`src/rtl/spi_pkg.sv`:
```
// Shared types and helpers for the SPI slave core: mode bundle, FSM states,
// and bit-order aware shift helpers.
package spi_pkg;

  localparam int BYTE_W = 8;

  typedef struct packed {
    logic cpol;
    logic cpha;
    logic msb_first;
  } spi_mode_t;

  typedef enum logic [1:0] {
    IDLE  = 2'd0,
    LOAD  = 2'd1,
    SHIFT = 2'd2
  } spi_state_t;

  function automatic logic head_bit(input logic [BYTE_W-1:0] sr, input logic msb);
    return msb ? sr[BYTE_W-1] : sr[0];
  endfunction

  function automatic logic [BYTE_W-1:0] shift_out(input logic [BYTE_W-1:0] sr, input logic msb);
    return msb ? {sr[BYTE_W-2:0], 1'b0} : {1'b0, sr[BYTE_W-1:1]};
  endfunction

  function automatic logic [BYTE_W-1:0] shift_in(input logic [BYTE_W-1:0] sr, input logic b,
                                                 input logic msb);
    return msb ? {sr[BYTE_W-2:0], b} : {b, sr[BYTE_W-1:1]};
  endfunction

endpackage

```
`src/rtl/spi_sync_edge.sv`:
```
// Multi-flop synchronizer for an asynchronous pin plus rise/fall detection
// against one extra history flop.
module spi_sync_edge #(
  parameter int   SYNC_STAGES = 2,
  parameter logic RST_VAL     = 1'b0
) (
  input  logic clk,
  input  logic nrst,
  input  logic d,
  output logic rise,
  output logic fall
);

  logic [SYNC_STAGES-1:0] sync;
  logic                   prev;
  logic                   q;

  always_ff @(posedge clk or negedge nrst) begin
    if (!nrst) begin
      sync <= {SYNC_STAGES{RST_VAL}};
      prev <= RST_VAL;
    end else begin
      sync <= {sync[SYNC_STAGES-2:0], d};
      prev <= sync[SYNC_STAGES-1];
    end
  end

  assign q    = sync[SYNC_STAGES-1];
  assign rise = q & ~prev;
  assign fall = ~q & prev;

endmodule

```
`src/rtl/spi_slave_core.sv`:
```
// SPI slave core, all four modes, either bit order, oversampled on clk.
// Define SPI_SLAVE_STATUS_EN to build the sticky overrun/underrun flags.
//
// state | meaning
// IDLE  | cs_n high, miso held 0
// LOAD  | one cycle after cs_n fall: fetch first TX byte
// SHIFT | frame active, bits move on spi_clk edges
module spi_slave_core
  import spi_pkg::*;
#(
  parameter int SYNC_STAGES = 2
) (
  input  logic              clk,
  input  logic              nrst,
  input  logic              spi_clk,
  input  logic              spi_mosi,
  input  logic              spi_cs_n,
  output logic              spi_miso,
  input  logic              cpol,
  input  logic              cpha,
  input  logic              msb_first,
  input  logic [BYTE_W-1:0] tx_data,
  input  logic              tx_valid,
  output logic              tx_ready,
  output logic [BYTE_W-1:0] rx_data,
  output logic              rx_valid,
  input  logic              rx_ready,
  output logic              busy,
  output logic              overrun,
  output logic              underrun,
  input  logic              clr_status
);

  spi_mode_t         mode;
  spi_state_t        state, state_nxt;
  logic              sclk_rise, sclk_fall, cs_rise, cs_fall;
  logic [SYNC_STAGES-1:0] mosi_sync;
  logic              mosi_s;
  logic              lead, trail, sample_edge, drive_edge;
  logic              fetch, byte_done, ovr_set, udr_set;
  logic [2:0]        bit_cnt;
  logic [BYTE_W-1:0] rx_sr, rx_nxt, tx_sr, load_val;
  logic              miso_q;

  assign mode = '{cpol: cpol, cpha: cpha, msb_first: msb_first};

  spi_sync_edge #(.SYNC_STAGES(SYNC_STAGES), .RST_VAL(1'b0)) u_sclk (
    .clk(clk), .nrst(nrst), .d(spi_clk), .rise(sclk_rise), .fall(sclk_fall)
  );

  spi_sync_edge #(.SYNC_STAGES(SYNC_STAGES), .RST_VAL(1'b1)) u_cs (
    .clk(clk), .nrst(nrst), .d(spi_cs_n), .rise(cs_rise), .fall(cs_fall)
  );

  // mosi uses the same depth so it lines up with the detected spi_clk edge
  always_ff @(posedge clk or negedge nrst) begin
    if (!nrst) mosi_sync <= '0;
    else       mosi_sync <= {mosi_sync[SYNC_STAGES-2:0], spi_mosi};
  end
  assign mosi_s = mosi_sync[SYNC_STAGES-1];

  assign lead        = mode.cpol ? sclk_fall : sclk_rise;
  assign trail       = mode.cpol ? sclk_rise : sclk_fall;
  assign sample_edge = mode.cpha ? trail : lead;
  assign drive_edge  = mode.cpha ? lead  : trail;

  assign byte_done = (state == SHIFT) && sample_edge && (bit_cnt == 3'd7) && !cs_rise;
  assign rx_nxt    = shift_in(rx_sr, mosi_s, mode.msb_first);

  always_comb begin
    state_nxt = state;
    fetch     = 1'b0;
    case (state)
      IDLE:    if (cs_fall) state_nxt = LOAD;
      LOAD:    begin
                 fetch     = 1'b1;
                 state_nxt = SHIFT;
               end
      SHIFT:   fetch = byte_done;
      default: state_nxt = IDLE;
    endcase
    if (cs_rise) begin
      state_nxt = IDLE;
      fetch     = 1'b0;
    end
  end

  assign tx_ready = fetch & tx_valid;
  assign udr_set  = fetch & ~tx_valid;
  assign load_val = tx_valid ? tx_data : '0;
  assign ovr_set  = byte_done && rx_valid && !rx_ready;

  always_ff @(posedge clk or negedge nrst) begin
    if (!nrst) state <= IDLE;
    else       state <= state_nxt;
  end

  always_ff @(posedge clk or negedge nrst) begin
    if (!nrst) begin
      bit_cnt <= '0;
      rx_sr   <= '0;
      tx_sr   <= '0;
      miso_q  <= 1'b0;
    end else if (state_nxt == IDLE) begin
      bit_cnt <= '0;
      miso_q  <= 1'b0;
    end else begin
      if (state == SHIFT && sample_edge) begin
        rx_sr   <= rx_nxt;
        bit_cnt <= bit_cnt + 3'd1;
      end
      // cpha=0 must present the first bit before any clock edge arrives
      if (fetch && state == LOAD && !mode.cpha) begin
        miso_q <= head_bit(load_val, mode.msb_first);
        tx_sr  <= shift_out(load_val, mode.msb_first);
      end else if (fetch) begin
        tx_sr <= load_val;
      end else if (state == SHIFT && drive_edge) begin
        miso_q <= head_bit(tx_sr, mode.msb_first);
        tx_sr  <= shift_out(tx_sr, mode.msb_first);
      end
    end
  end

  always_ff @(posedge clk or negedge nrst) begin
    if (!nrst) begin
      rx_data  <= '0;
      rx_valid <= 1'b0;
    end else if (byte_done && (!rx_valid || rx_ready)) begin
      rx_data  <= rx_nxt;
      rx_valid <= 1'b1;
    end else if (rx_valid && rx_ready) begin
      rx_valid <= 1'b0;
    end
  end

  assign spi_miso = miso_q;
  assign busy     = (state != IDLE);

`ifdef SPI_SLAVE_STATUS_EN
  logic ovr_q, udr_q;

  // a new error in the same cycle as clr_status keeps the flag set
  always_ff @(posedge clk or negedge nrst) begin
    if (!nrst) begin
      ovr_q <= 1'b0;
      udr_q <= 1'b0;
    end else begin
      if (ovr_set)         ovr_q <= 1'b1;
      else if (clr_status) ovr_q <= 1'b0;
      if (udr_set)         udr_q <= 1'b1;
      else if (clr_status) udr_q <= 1'b0;
    end
  end

  assign overrun  = ovr_q;
  assign underrun = udr_q;
`else
  logic unused_status;
  assign unused_status = ^{clr_status, ovr_set, udr_set};
  assign overrun       = 1'b0;
  assign underrun      = 1'b0;
`endif

endmodule

```
`config.mk`:
```
export PLATFORM = asap7
export DESIGN_NAME = spi_slave_core
export DESIGN_NICKNAME = d
export VERILOG_FILES = /design/src/rtl/spi_pkg.sv /design/src/rtl/spi_sync_edge.sv /design/src/rtl/spi_slave_core.sv
export SDC_FILE = /design/constraint.sdc
export NUM_CORES = 1
export LEC_CHECK = 0
export BUFFER_PORTS_ARGS = -buffer_cell BUFx2_ASAP7_75t_R
export CAP_MARGIN = 30
export CORE_UTILIZATION = 60
export CORNER = TC
export DETAILED_ROUTE_END_ITERATION = 8
export HOLD_SLACK_MARGIN = 12.0
export PLACE_DENSITY = 0.83
export SLEW_MARGIN = 10
export SYNTH_ARGS = -nofsm -noshare
export SYNTH_HDL_FRONTEND = slang
export SYNTH_SLANG_ARGS = --single-unit
```
`constraint.sdc`:
```
# times in ps, capacitances in fF
create_clock -name clk -period 554 [get_ports clk]
set_input_delay 83.1 -clock clk [delete_from_list [all_inputs] [get_ports clk]]
set_output_delay 83.1 -clock clk [all_outputs]
set_load 2 [all_outputs]
```
==> results of run 1 <==
## worst max path at each step
| stage | endpoint | slack [ps] | cells after the start |
|---|---|---|---|
| floorplan | rx_data[5]$_DFFE_PN0P_ | 232 | 8 |
| global placement | rx_data[1]$_DFFE_PN0P_ | 172 | 7 |
| detailed placement | rx_data[1]$_DFFE_PN0P_ | 169 | 7 |
| CTS | tx_ready | 144 | 6 |
| global route | tx_ready | 132 | 6 |
| finish | tx_ready | 144 | 6 |
## layout make-up
type                            count  area (um2)  share of cell area, %
Multi-Input combinational cell    162        16.5                   42.8
Tie cell                           41        1.79                   4.64
Clock inverter                      2       0.160                  0.415
Clock buffer                        5       0.365                  0.943
Tap cell                           54        1.57                   4.07
Timing Repair Buffer               29        2.11                   5.47
Inverter                           30        1.31                   3.39
Sequential cell                    39        14.8                   38.2
## through the flow
stage                     util [%]  area (um2)
after floorplan                  -        35.8
after global placement        69.7        38.1
after detailed placement      69.7        38.1
after CTS                     70.6        38.7
after global routing          70.6        38.7
final                         70.6        38.7
## registers in the layout, indices dropped and copies added (netlist names)
register,flops
spi_miso,1
rx_sr,8
u_cs.prev,1
state,2
rx_valid,1
u_sclk.prev,1
u_sclk.sync,2
u_cs.sync,2
rx_data,8
tx_sr,8
bit_cnt,3
mosi_sync,2
## kinds of logic (layout without fill, tap and decap cells)
logic type / Yosys count / after routing / synth area share (%)
AOI/OAI and AO/OA: 69 / 69 / 23.3
xor gates and xnor gates: 3 / 3 / 1.45
buffers and inverters: 45 / 66 / 7.87
DFF: 39 / 39 / 43.4
other: 2 / 41 / 0.257
and+or+nand+nor: 90 / 90 / 23.8
## per-layer routing
layer  up-vias  GRT usage (%)  part of all wire (%)
M7           -              0                     0
M6           0              0                     0
M5           0           3.02                   3.9
M4          23           2.57                   9.3
M3         135           15.2                    49
M2        1265           18.8                    38
M1         910              -                     -
## synthesized netlist by cell type (2+ instances only)
library cell	instances	share of area (%)
NOR2x1	7	1.8
BUFx2	12	2.6
AO221x1	2	0.86
OR3x1	6	1.5
OA21x2	24	7.2
INVx1	30	3.8
NAND2x1	36	9.2
AND3x1	13	3.3
AND2x2	16	4.1
AND4x1	3	0.90
AO32x1	8	2.7
AOI21x1	3	1.0
AOI22x1	2	0.86
DFFASRHQNx1	39	43
OR5x1	2	0.68
OR2x2	4	1.0
AO211x2	3	2.1
OA211x2	7	2.4
OAI21x1	2	0.68
AO21x1	15	3.8
## worst max-delay path: cells and delay by family (launching register included)
family	cells	cell delay (ps)
AO/OA/AOI/OAI	2	68
buffers and inverters	2	54
flip-flops	1	86
AND/OR/NAND/NOR	2	62
## power breakdown
group | total [mW] | switching (mW) | internal [mW]
sequential | 0.112 | 0.0167 | 0.0948
clock | 0.0387 | 0.0278 | 0.0109
combinational | 0.0858 | 0.0391 | 0.0466
==> out/qor.txt, run 1 <==
FF+latch count, synth -> 39
H-tree levels -> 2
Total GRT Usage -> 8.05%
Wire length per cell -> 1.58 um
Fillcell total -> 315
Setup WS post-layout -> 144 ps
Initial DRC count -> 61
Vias per inst -> 6.44
CP peak stage delay -> 86 ps
Die Y -> 9.54 um
Hold Startpoint -> spi_mosi
RSZ-0062 raised after global routing -> false
Worst Hold Margin -> 23.3 ps
Area of the mapped netlist -> 34.1 um2
Routed via count -> 2333
Hold path depth -> 1
Routed wl M3 -> 278 um
R2r endpoint -> rx_data[1]$_DFFE_PN0P_
Worst r2r src -> state[0]$_DFF_PN0_
CP Max Fanout -> 10
Max Slew Vio Count -> 0
Most frequent cells in the layout -> 39 x DFFASRHQNx1, 39 x TIEHIx1, 36 x NAND2x1
Crit start category -> flip-flop
CTS Buffer Depth -> 2
Finished Layout Cells -> 362
Critical path class -> reg -> out
Wl on M2 -> 216 um
Root buf cell -> BUFx2
Slowest stage cell, crit path -> DFFASRHQNx1
Worst-path clk slew -> 36 ps
Number of diodes -> 0
Pre-antenna DRT Iters -> 3
IO Pins -> 33
Fin nets -> 327
Die Wd -> 9.54 um
Core area -> 54.7 um2
PortBufs -> 29
Vias in the first global route -> 2136
Number of cell rows -> 27
Post-place setup slack -> 169 ps
R2R Setup Slk -> 195 ps
Sequential share of the synthesized area -> 43.4%
Synth Instances -> 248
CP startpoint -> state[0]$_DFF_PN0_
# clock sinks -> 39
FMAX -> 2.44 GHz
Pwr Density -> 6110 nW/um2
Maxcap violations -> 0
Largest net degree at the start of global routing -> 40
Yosys warns -> 1
First-pass GRT wire length -> 933 um
Post-cts sizing count -> 0
Power, Total -> 0.236 mW
VDD IR max -> 1.39 mV
Reg2reg path depth -> 6
Status -> finished, final reports clean
Post-CTS Setup Bufs -> 0
LEAKAGE -> 25.8 nW
Die area -> 91.0 um2
M4 routed WL -> 53 um
Total CTS buffers -> 5
Clock Latency Late Sink -> 54 ps
Fraction of registers with async set/reset -> 100%
Share of layout cells above drive strength 1 -> 30.8%
Fin crit period -> 410 ps
Starting density of the core -> 62.3%
Final setup fails -> 0
Min-Delay Endpoint -> mosi_sync[0]$_DFF_PN0_
Most common cell type on the critical path -> AO211x2
CTS tree -> built
Placed Cells -> 355
DRT Wirelength -> 571 um
Final Hold Fails -> 0
Dpl hpwl -> 410 um
Remaining DRCs -> 0
Crit path arrival time -> 327 ps
Top FF cell, synth -> DFFASRHQNx1
Area delta synth->final -> 13.3%
Worst slew margin -> 44.8%
Worst clock skew -> 4.82 ps
Yosys cell types -> 34
Worst hold path type -> in -> reg
Critical path endpoint category -> primary output
ANT nets after route -> 0
Final Wtd Congestion -> 0.553
Average cell area after synthesis -> 0.138 um2
Part of the cycle the worst path needs -> 74.1%
CP Cell Sequence -> INVx1, AO211x2, AO211x2, NAND2x1, AND2x2, BUFx2
Hold bufs inserted after CTS -> 0
Final TNS setup -> 0 ps
Total gr overflow -> 0
Tightest Pin Transition -> 177 ps
Worst Path Required -> 471 ps
Power figures use the tool's default switching activity.
==> run 2, diff against run 1 <==
--- a/config.mk
+++ b/config.mk
@@ -7,11 +7,11 @@
 export LEC_CHECK = 0
 export BUFFER_PORTS_ARGS = -buffer_cell BUFx2_ASAP7_75t_R
 export CAP_MARGIN = 30
-export CORE_UTILIZATION = 60
+export CORE_UTILIZATION = 58
 export CORNER = TC
 export DETAILED_ROUTE_END_ITERATION = 8
 export HOLD_SLACK_MARGIN = 12.0
-export PLACE_DENSITY = 0.83
+export PLACE_DENSITY = 0.81
 export SLEW_MARGIN = 10
 export SYNTH_ARGS = -nofsm -noshare
 export SYNTH_HDL_FRONTEND = slang
==> constraint.sdc (replaced) <==
# times in ps, capacitances in fF
create_clock -name clk -period 400 [get_ports clk]
set_input_delay 60 -clock clk [delete_from_list [all_inputs] [get_ports clk]]
set_output_delay 60 -clock clk [all_outputs]
set_load 2 [all_outputs]
==> out/qor.txt, run 2 (same netlist as run 1, synthesis figures left out) <==
Most common cell type on the critical path -> AO211x2 (unchanged)
Pwr Density -> 8540 nW/um2 (was 6110 nW/um2)
FMAX -> 2.60 GHz
Total GRT Usage -> 8.01% (was 8.05%)
Total CTS buffers -> 5 (unchanged)
RSZ-0062 raised after global routing -> false (unchanged)
Final Instance Area -> 39.5 um2 (was 38.7 um2)
Critical path class -> reg -> out (unchanged)
Core area -> 57.6 um2 (was 54.7 um2)
H-tree levels -> 2 (unchanged)
Routed via count -> 2407 (was 2333)
Tightest Pin Transition -> 172 ps (was 177 ps)
Part of the cycle the worst path needs -> 96.0%
# clock sinks -> 39 (unchanged)
Remaining DRCs -> 0 (unchanged)
Vias in the first global route -> 2188 (was 2136)
Area of the multi-input gates -> 16.5 um2 (unchanged)
Number of diodes -> 0 (unchanged)
VDD IR max -> 1.76 mV (was 1.39 mV)
LEAKAGE -> 26.9 nW (was 25.8 nW)
Die area -> 93.5 um2 (was 91.0 um2)
Crit start category -> flip-flop (unchanged)
Critical path endpoint category -> primary output (unchanged)
Seq. cell area -> 14.8 um2 (unchanged)
Wire length per cell -> 1.54 um (was 1.58 um)
Final Wtd Congestion -> 0.559 (was 0.553)
CTS tree -> built (unchanged)
Die Wd -> 9.67 um (was 9.54 um)
Number of cell rows -> 28 (was 27)
Starting density of the core -> 59.2% (was 62.3%)
Worst slew margin -> 46.1% (was 44.8%)
Most frequent cells in the layout -> 39 x DFFASRHQNx1, 39 x TIEHIx1, 39 x BUFx2 (was 39 x DFFASRHQNx1, 39 x TIEHIx1, 36 x NAND2x1)
IO Pins -> 33 (unchanged)
Share of layout cells above drive strength 1 -> 32.6% (was 30.8%)
Status -> finished, final reports clean (unchanged)
Clock Latency Late Sink -> 54 ps (about the same)
Critical path buffers and inverters -> 2 (unchanged)
Total gr overflow -> 0 (unchanged)
Root buf cell -> BUFx2 (unchanged)
ANT nets after route -> 0 (unchanged)
Dpl hpwl -> 403 um (was 410 um)
Largest net degree at the start of global routing -> 40 (unchanged)
Fin crit period -> 384 ps
PortBufs -> 29 (unchanged)
CP Max Fanout -> 10 (unchanged)
CP peak stage delay -> 86 ps (about the same)
Initial DRC count -> 27 (was 61)
Fin nets -> 335 (was 327)
Top flop regs -> rx_data (8), rx_sr (8), tx_sr (8) (unchanged)
Cell Area, Placed -> 38.5 um2 (was 38.1 um2)
Pre-antenna DRT Iters -> 4 (was 3)
Worst-path clk slew -> 34 ps (was 36 ps)
DRT Wirelength -> 574 um (was 571 um)
Final TNS setup -> 0 ps (unchanged)
Die Y -> 9.67 um (was 9.54 um)
CTS Buffer Depth -> 2 (unchanged)
Slowest stage cell, crit path -> DFFASRHQNx1 (unchanged)
CP Cell Sequence -> INVx1, AO211x2, AO211x2, NAND2x1, AND2x2, BUFx2 (unchanged)
Delay-heaviest family, CP -> flip-flops (unchanged)
First-pass GRT wire length -> 948 um (was 933 um)
Final Hold Fails -> 0 (unchanged)
Max Slew Vio Count -> 0 (unchanged)
Post-cts sizing count -> 0 (unchanged)
Vias per inst -> 6.47 (was 6.44)
Worst Path Required -> 340 ps (was 471 ps)
Maxcap violations -> 0 (unchanged)
Worst hold path type -> in -> reg (unchanged)
Final setup fails -> 0 (unchanged)
Crit path arrival time -> 324 ps (was 327 ps)
Fillcell total -> 333 (was 315)
Area delta synth->final -> 15.9% (was 13.3%)
Worst clock skew -> 5.60 ps (was 4.82 ps)
[run 2: changes by cell type in the layout (fill, tap and decap cells not counted)]
| cell | change |
|---|---|
| INVx3 | -1 |
| INVx4 | -1 |
| BUFx3 | +2 |
| BUFx10 | +1 |
| BUFx6f | +1 |
| BUFx2 | +5 |
| INVx5 | +1 |
[run 2: area by class of cell]
cell class / instances / share of cell area (%)
multi-input combinational: 162 / 41.9
sequential: 39 / 37.4
inverter: 30 / 3.32
clock buffer: 6 / 1.44
timing repair buffer: 37 / 7.08
tie: 41 / 4.54
tap: 56 / 4.13
clock inverter: 1 / 0.258
[run 2: what timing repair did]
item	4_1_cts	5_1_grt
hold endpoints to repair	3	2
hold buffers	3	2
setup buffers	0	0
[run 2: path summary, 6_finish.rpt]
kind | startpoint | end | slack, ps | cells after the start
worst max-delay path | state[0]$_DFF_PN0_ | tx_ready | 16 | 6
worst min-delay path | spi_cs_n | u_cs.sync[0]$_DFF_PN1_ | 18 | 2
worst max register to register | state[0]$_DFF_PN0_ | rx_data[1]$_DFFE_PN0P_ | 49 | 6
worst min register to register | mosi_sync[0]$_DFF_PN0_ | mosi_sync[1]$_DFF_PN0_ | 45 | 1
max in group asynchronous | nrst | u_cs.prev$_DFF_PN1_ | 291 | 1
min in group asynchronous | nrst | tx_sr[4]$_DFFE_PN0P_ | 32 | 1
[run 2: report_power, final]
| group | total (mW) | internal [mW] | switching (mW) |
|---|---|---|---|
| sequential | 0.154 | 0.131 | 0.0229 |
| clock | 0.0635 | 0.0248 | 0.0386 |
| combinational | 0.120 | 0.0657 | 0.0544 |
| total | 0.338 | 0.222 | 0.116 |
[run 2: stage by stage]
| step | total power, mW | hold WS (ps) | utilization [%] | setup WS [ps] | instances |
|---|---|---|---|---|---|
| 6_report | 0.338 | 18.3 | 68.7 | 15.9 | 372 |
| 5_1_grt | 0.350 | 12.7 | 68.7 | 2.82 | 372 |
| 4_1_cts | 0.337 | 14.7 | 68.4 | 16.7 | 370 |
| 3_5_place_dp | 0.276 | 47.3 | 66.9 | 44.1 | 360 |
| 3_3_place_gp | 0.275 | 46.8 | 66.9 | 46.3 | 360 |
| 2_1_floorplan | 0.258 | 33.3 | - | 89.5 | 287 |
[run 2: routing by layer]
layer / up-vias / track usage (%) / wire length (um)
M7: - / 0 / 0
M6: 0 / 0 / 0
M5: 0 / 2.18 / 15
M4: 20 / 2.90 / 61
M3: 147 / 15.5 / 279
M2: 1314 / 18.7 / 217
M1: 926 / - / -
==> run 3, diff against run 2 <==
--- a/config.mk
+++ b/config.mk
@@ -7,11 +7,11 @@
 export LEC_CHECK = 0
 export BUFFER_PORTS_ARGS = -buffer_cell BUFx2_ASAP7_75t_R
 export CAP_MARGIN = 30
-export CORE_UTILIZATION = 58
+export CORE_UTILIZATION = 60
 export CORNER = TC
 export DETAILED_ROUTE_END_ITERATION = 8
 export HOLD_SLACK_MARGIN = 12.0
-export PLACE_DENSITY = 0.81
+export PLACE_DENSITY = 0.83
 export SLEW_MARGIN = 10
 export SYNTH_ARGS = -nofsm -noshare
 export SYNTH_HDL_FRONTEND = slang
==> constraint.sdc (replaced) <==
# times in ps, capacitances in fF
create_clock -name clk -period 448 [get_ports clk]
set_input_delay 67.2 -clock clk [delete_from_list [all_inputs] [get_ports clk]]
set_output_delay 67.2 -clock clk [all_outputs]
set_load 2 [all_outputs]
==> out/qor.txt, run 3 (same netlist as run 1, synthesis figures left out) <==
R2r endpoint -> rx_data[6]$_DFFE_PN0P_ (was rx_data[1]$_DFFE_PN0P_)
VDD IR max -> 1.57 mV (was 1.76 mV)
Final Wtd Congestion -> 0.551 (was 0.559)
Pre-antenna DRT Iters -> 4 (unchanged)
CP Max Fanout -> 10 (unchanged)
Worst Path Required -> 381 ps (was 340 ps)
Wire length per cell -> 1.53 um (was 1.54 um)
Fin nets -> 331 (was 335)
IO Pins -> 33 (unchanged)
Final setup fails -> 0 (unchanged)
Worst-path clk slew -> 36 ps (was 34 ps)
Tightest Pin Transition -> 174 ps (was 172 ps)
Worst slew margin -> 45.6% (was 46.1%)
DRT Wirelength -> 561 um (was 574 um)
Area delta synth->final -> 14.2% (was 15.9%)
Setup WS post-layout -> 54.4 ps (was 15.9 ps)
Max Slew Vio Count -> 0 (unchanged)
Final Hold Fails -> 0 (unchanged)
Remaining DRCs -> 0 (unchanged)
Finished Layout Cells -> 366 (was 372)
Worst r2r src -> state[0]$_DFF_PN0_ (unchanged)
Min-Delay Endpoint -> mosi_sync[0]$_DFF_PN0_ (was u_cs.sync[0]$_DFF_PN1_)
Worst hold path type -> in -> reg (unchanged)
Final Instance Area -> 39.0 um2 (was 39.5 um2)
Reg2reg path depth -> 6 (unchanged)
Pwr Density -> 7490 nW/um2 (was 8540 nW/um2)
Top flop regs -> rx_data (8), rx_sr (8), tx_sr (8) (unchanged)
Hold bufs inserted after CTS -> 3 (unchanged)
Hold path depth -> 2 (unchanged)
H-tree levels -> 2 (unchanged)
# clock sinks -> 39 (unchanged)
Vias in the first global route -> 2193 (was 2188)
Critical path endpoint category -> primary output (unchanged)
Die Y -> 9.54 um (was 9.67 um)
PortBufs -> 29 (unchanged)
Largest net degree at the start of global routing -> 40 (unchanged)
Routed wl M3 -> 281 um (was 279 um)
Post-cts sizing count -> 0 (unchanged)
Wl on M2 -> 200 um (was 217 um)
Most frequent cells in the layout -> 39 x DFFASRHQNx1, 39 x TIEHIx1, 37 x BUFx2 (was 39 x DFFASRHQNx1, 39 x TIEHIx1, 39 x BUFx2)
Crit path arrival time -> 326 ps (was 324 ps)
Initial DRC count -> 45 (was 27)
Status -> finished, final reports clean (unchanged)
Post-place setup slack -> 80.5 ps (was 44.1 ps)
Clock Latency Late Sink -> 53 ps (was 54 ps)
Total CTS buffers -> 5 (unchanged)
Placed Cells -> 356 (was 360)
FMAX -> 2.54 GHz
Total gr overflow -> 0 (unchanged)
Hold Startpoint -> spi_mosi (was spi_cs_n)
Vias per inst -> 6.44 (was 6.47)
CTS tree -> built (unchanged)
Final TNS setup -> 0 ps (unchanged)
Critical path class -> reg -> out (unchanged)
First-pass GRT wire length -> 920 um (was 948 um)
LEAKAGE -> 26.1 nW (was 26.9 nW)
Starting density of the core -> 62.3% (was 59.2%)
Core area -> 54.7 um2 (was 57.6 um2)
Fillcell total -> 300 (was 333)
Final Util -> 71.2% (was 68.7%)
Dpl hpwl -> 401 um (was 403 um)
RSZ-0062 raised after global routing -> false (unchanged)
Part of the cycle the worst path needs -> 87.9%
Cell Area, Placed -> 38.2 um2 (was 38.5 um2)
Die Wd -> 9.54 um (was 9.67 um)
Root buf cell -> BUFx2 (unchanged)
Crit start category -> flip-flop (unchanged)
ANT nets after route -> 0 (unchanged)
Fin crit period -> 394 ps
Routed via count -> 2356 (was 2407)
CTS Buffer Depth -> 2 (unchanged)
Post-CTS Setup Bufs -> 0 (unchanged)
Total GRT Usage -> 7.97% (was 8.01%)
CP startpoint -> state[0]$_DFF_PN0_ (unchanged)
Number of diodes -> 0 (unchanged)
Share of layout cells above drive strength 1 -> 31.7% (was 32.6%)
M4 routed WL -> 56 um (was 61 um)
Worst clock skew -> 5.19 ps (was 5.60 ps)
R2R Setup Slk -> 91 ps (was 49 ps)
Number of cell rows -> 27 (was 28)
Die area -> 91.0 um2 (was 93.5 um2)
Maxcap violations -> 0 (unchanged)
run 3: worst max-delay path by stage:
stage	slack [ps]	cells past startpoint	end
after floorplan	137	8	rx_data[5]$_DFFE_PN0P_
after global placement	84	7	rx_data[6]$_DFFE_PN0P_
after detailed placement	81	7	rx_data[7]$_DFFE_PN0P_
after CTS	56	6	tx_ready
after global routing	45	6	tx_ready
final	54	6	tx_ready
run 3: power breakdown:
part	internal [mW]	switching [mW]	leakage, nW
registers	0.117	0.0206	6.90
clock network	0.0135	0.0342	0.520
logic	0.0581	0.0480	18.7
run 3: cell type report:
class	count	area, um2	share of cell area (%)
clock inverter	2	0.160	0.412
timing repair buffer	33	2.42	6.21
clock buffer	5	0.365	0.936
tap	54	1.57	4.04
inverter	30	1.31	3.37
sequential	39	14.8	37.9
tie	41	1.79	4.60
multi-input combinational	162	16.5	42.5
run 3: critical path, cell delays in order, from the launching register on:
cell,delay [ps]
DFFASRHQNx1,87
INVx1,31
AO211x2,32
AO211x2,36
NAND2x1,32
AND2x2,30
BUFx2,21
run 3: per-layer routing:
| layer | global-route usage, % | share of wire (%) |
|---|---|---|
| M7 | 0 | 0 |
| M2 | 17.7 | 36 |
| M6 | 0 | 0 |
| M4 | 2.39 | 10 |
| M5 | 3.31 | 4.1 |
| M3 | 15.7 | 50 |
run 3: metrics by stage:
stage          total power [mW]  hold WS (ps)
3_5_place_dp              0.246          47.6
6_report                  0.292          24.5
3_3_place_gp              0.245          47.2
5_1_grt                   0.302          19.9
2_1_floorplan             0.231          40.5
4_1_cts                   0.292          23.0
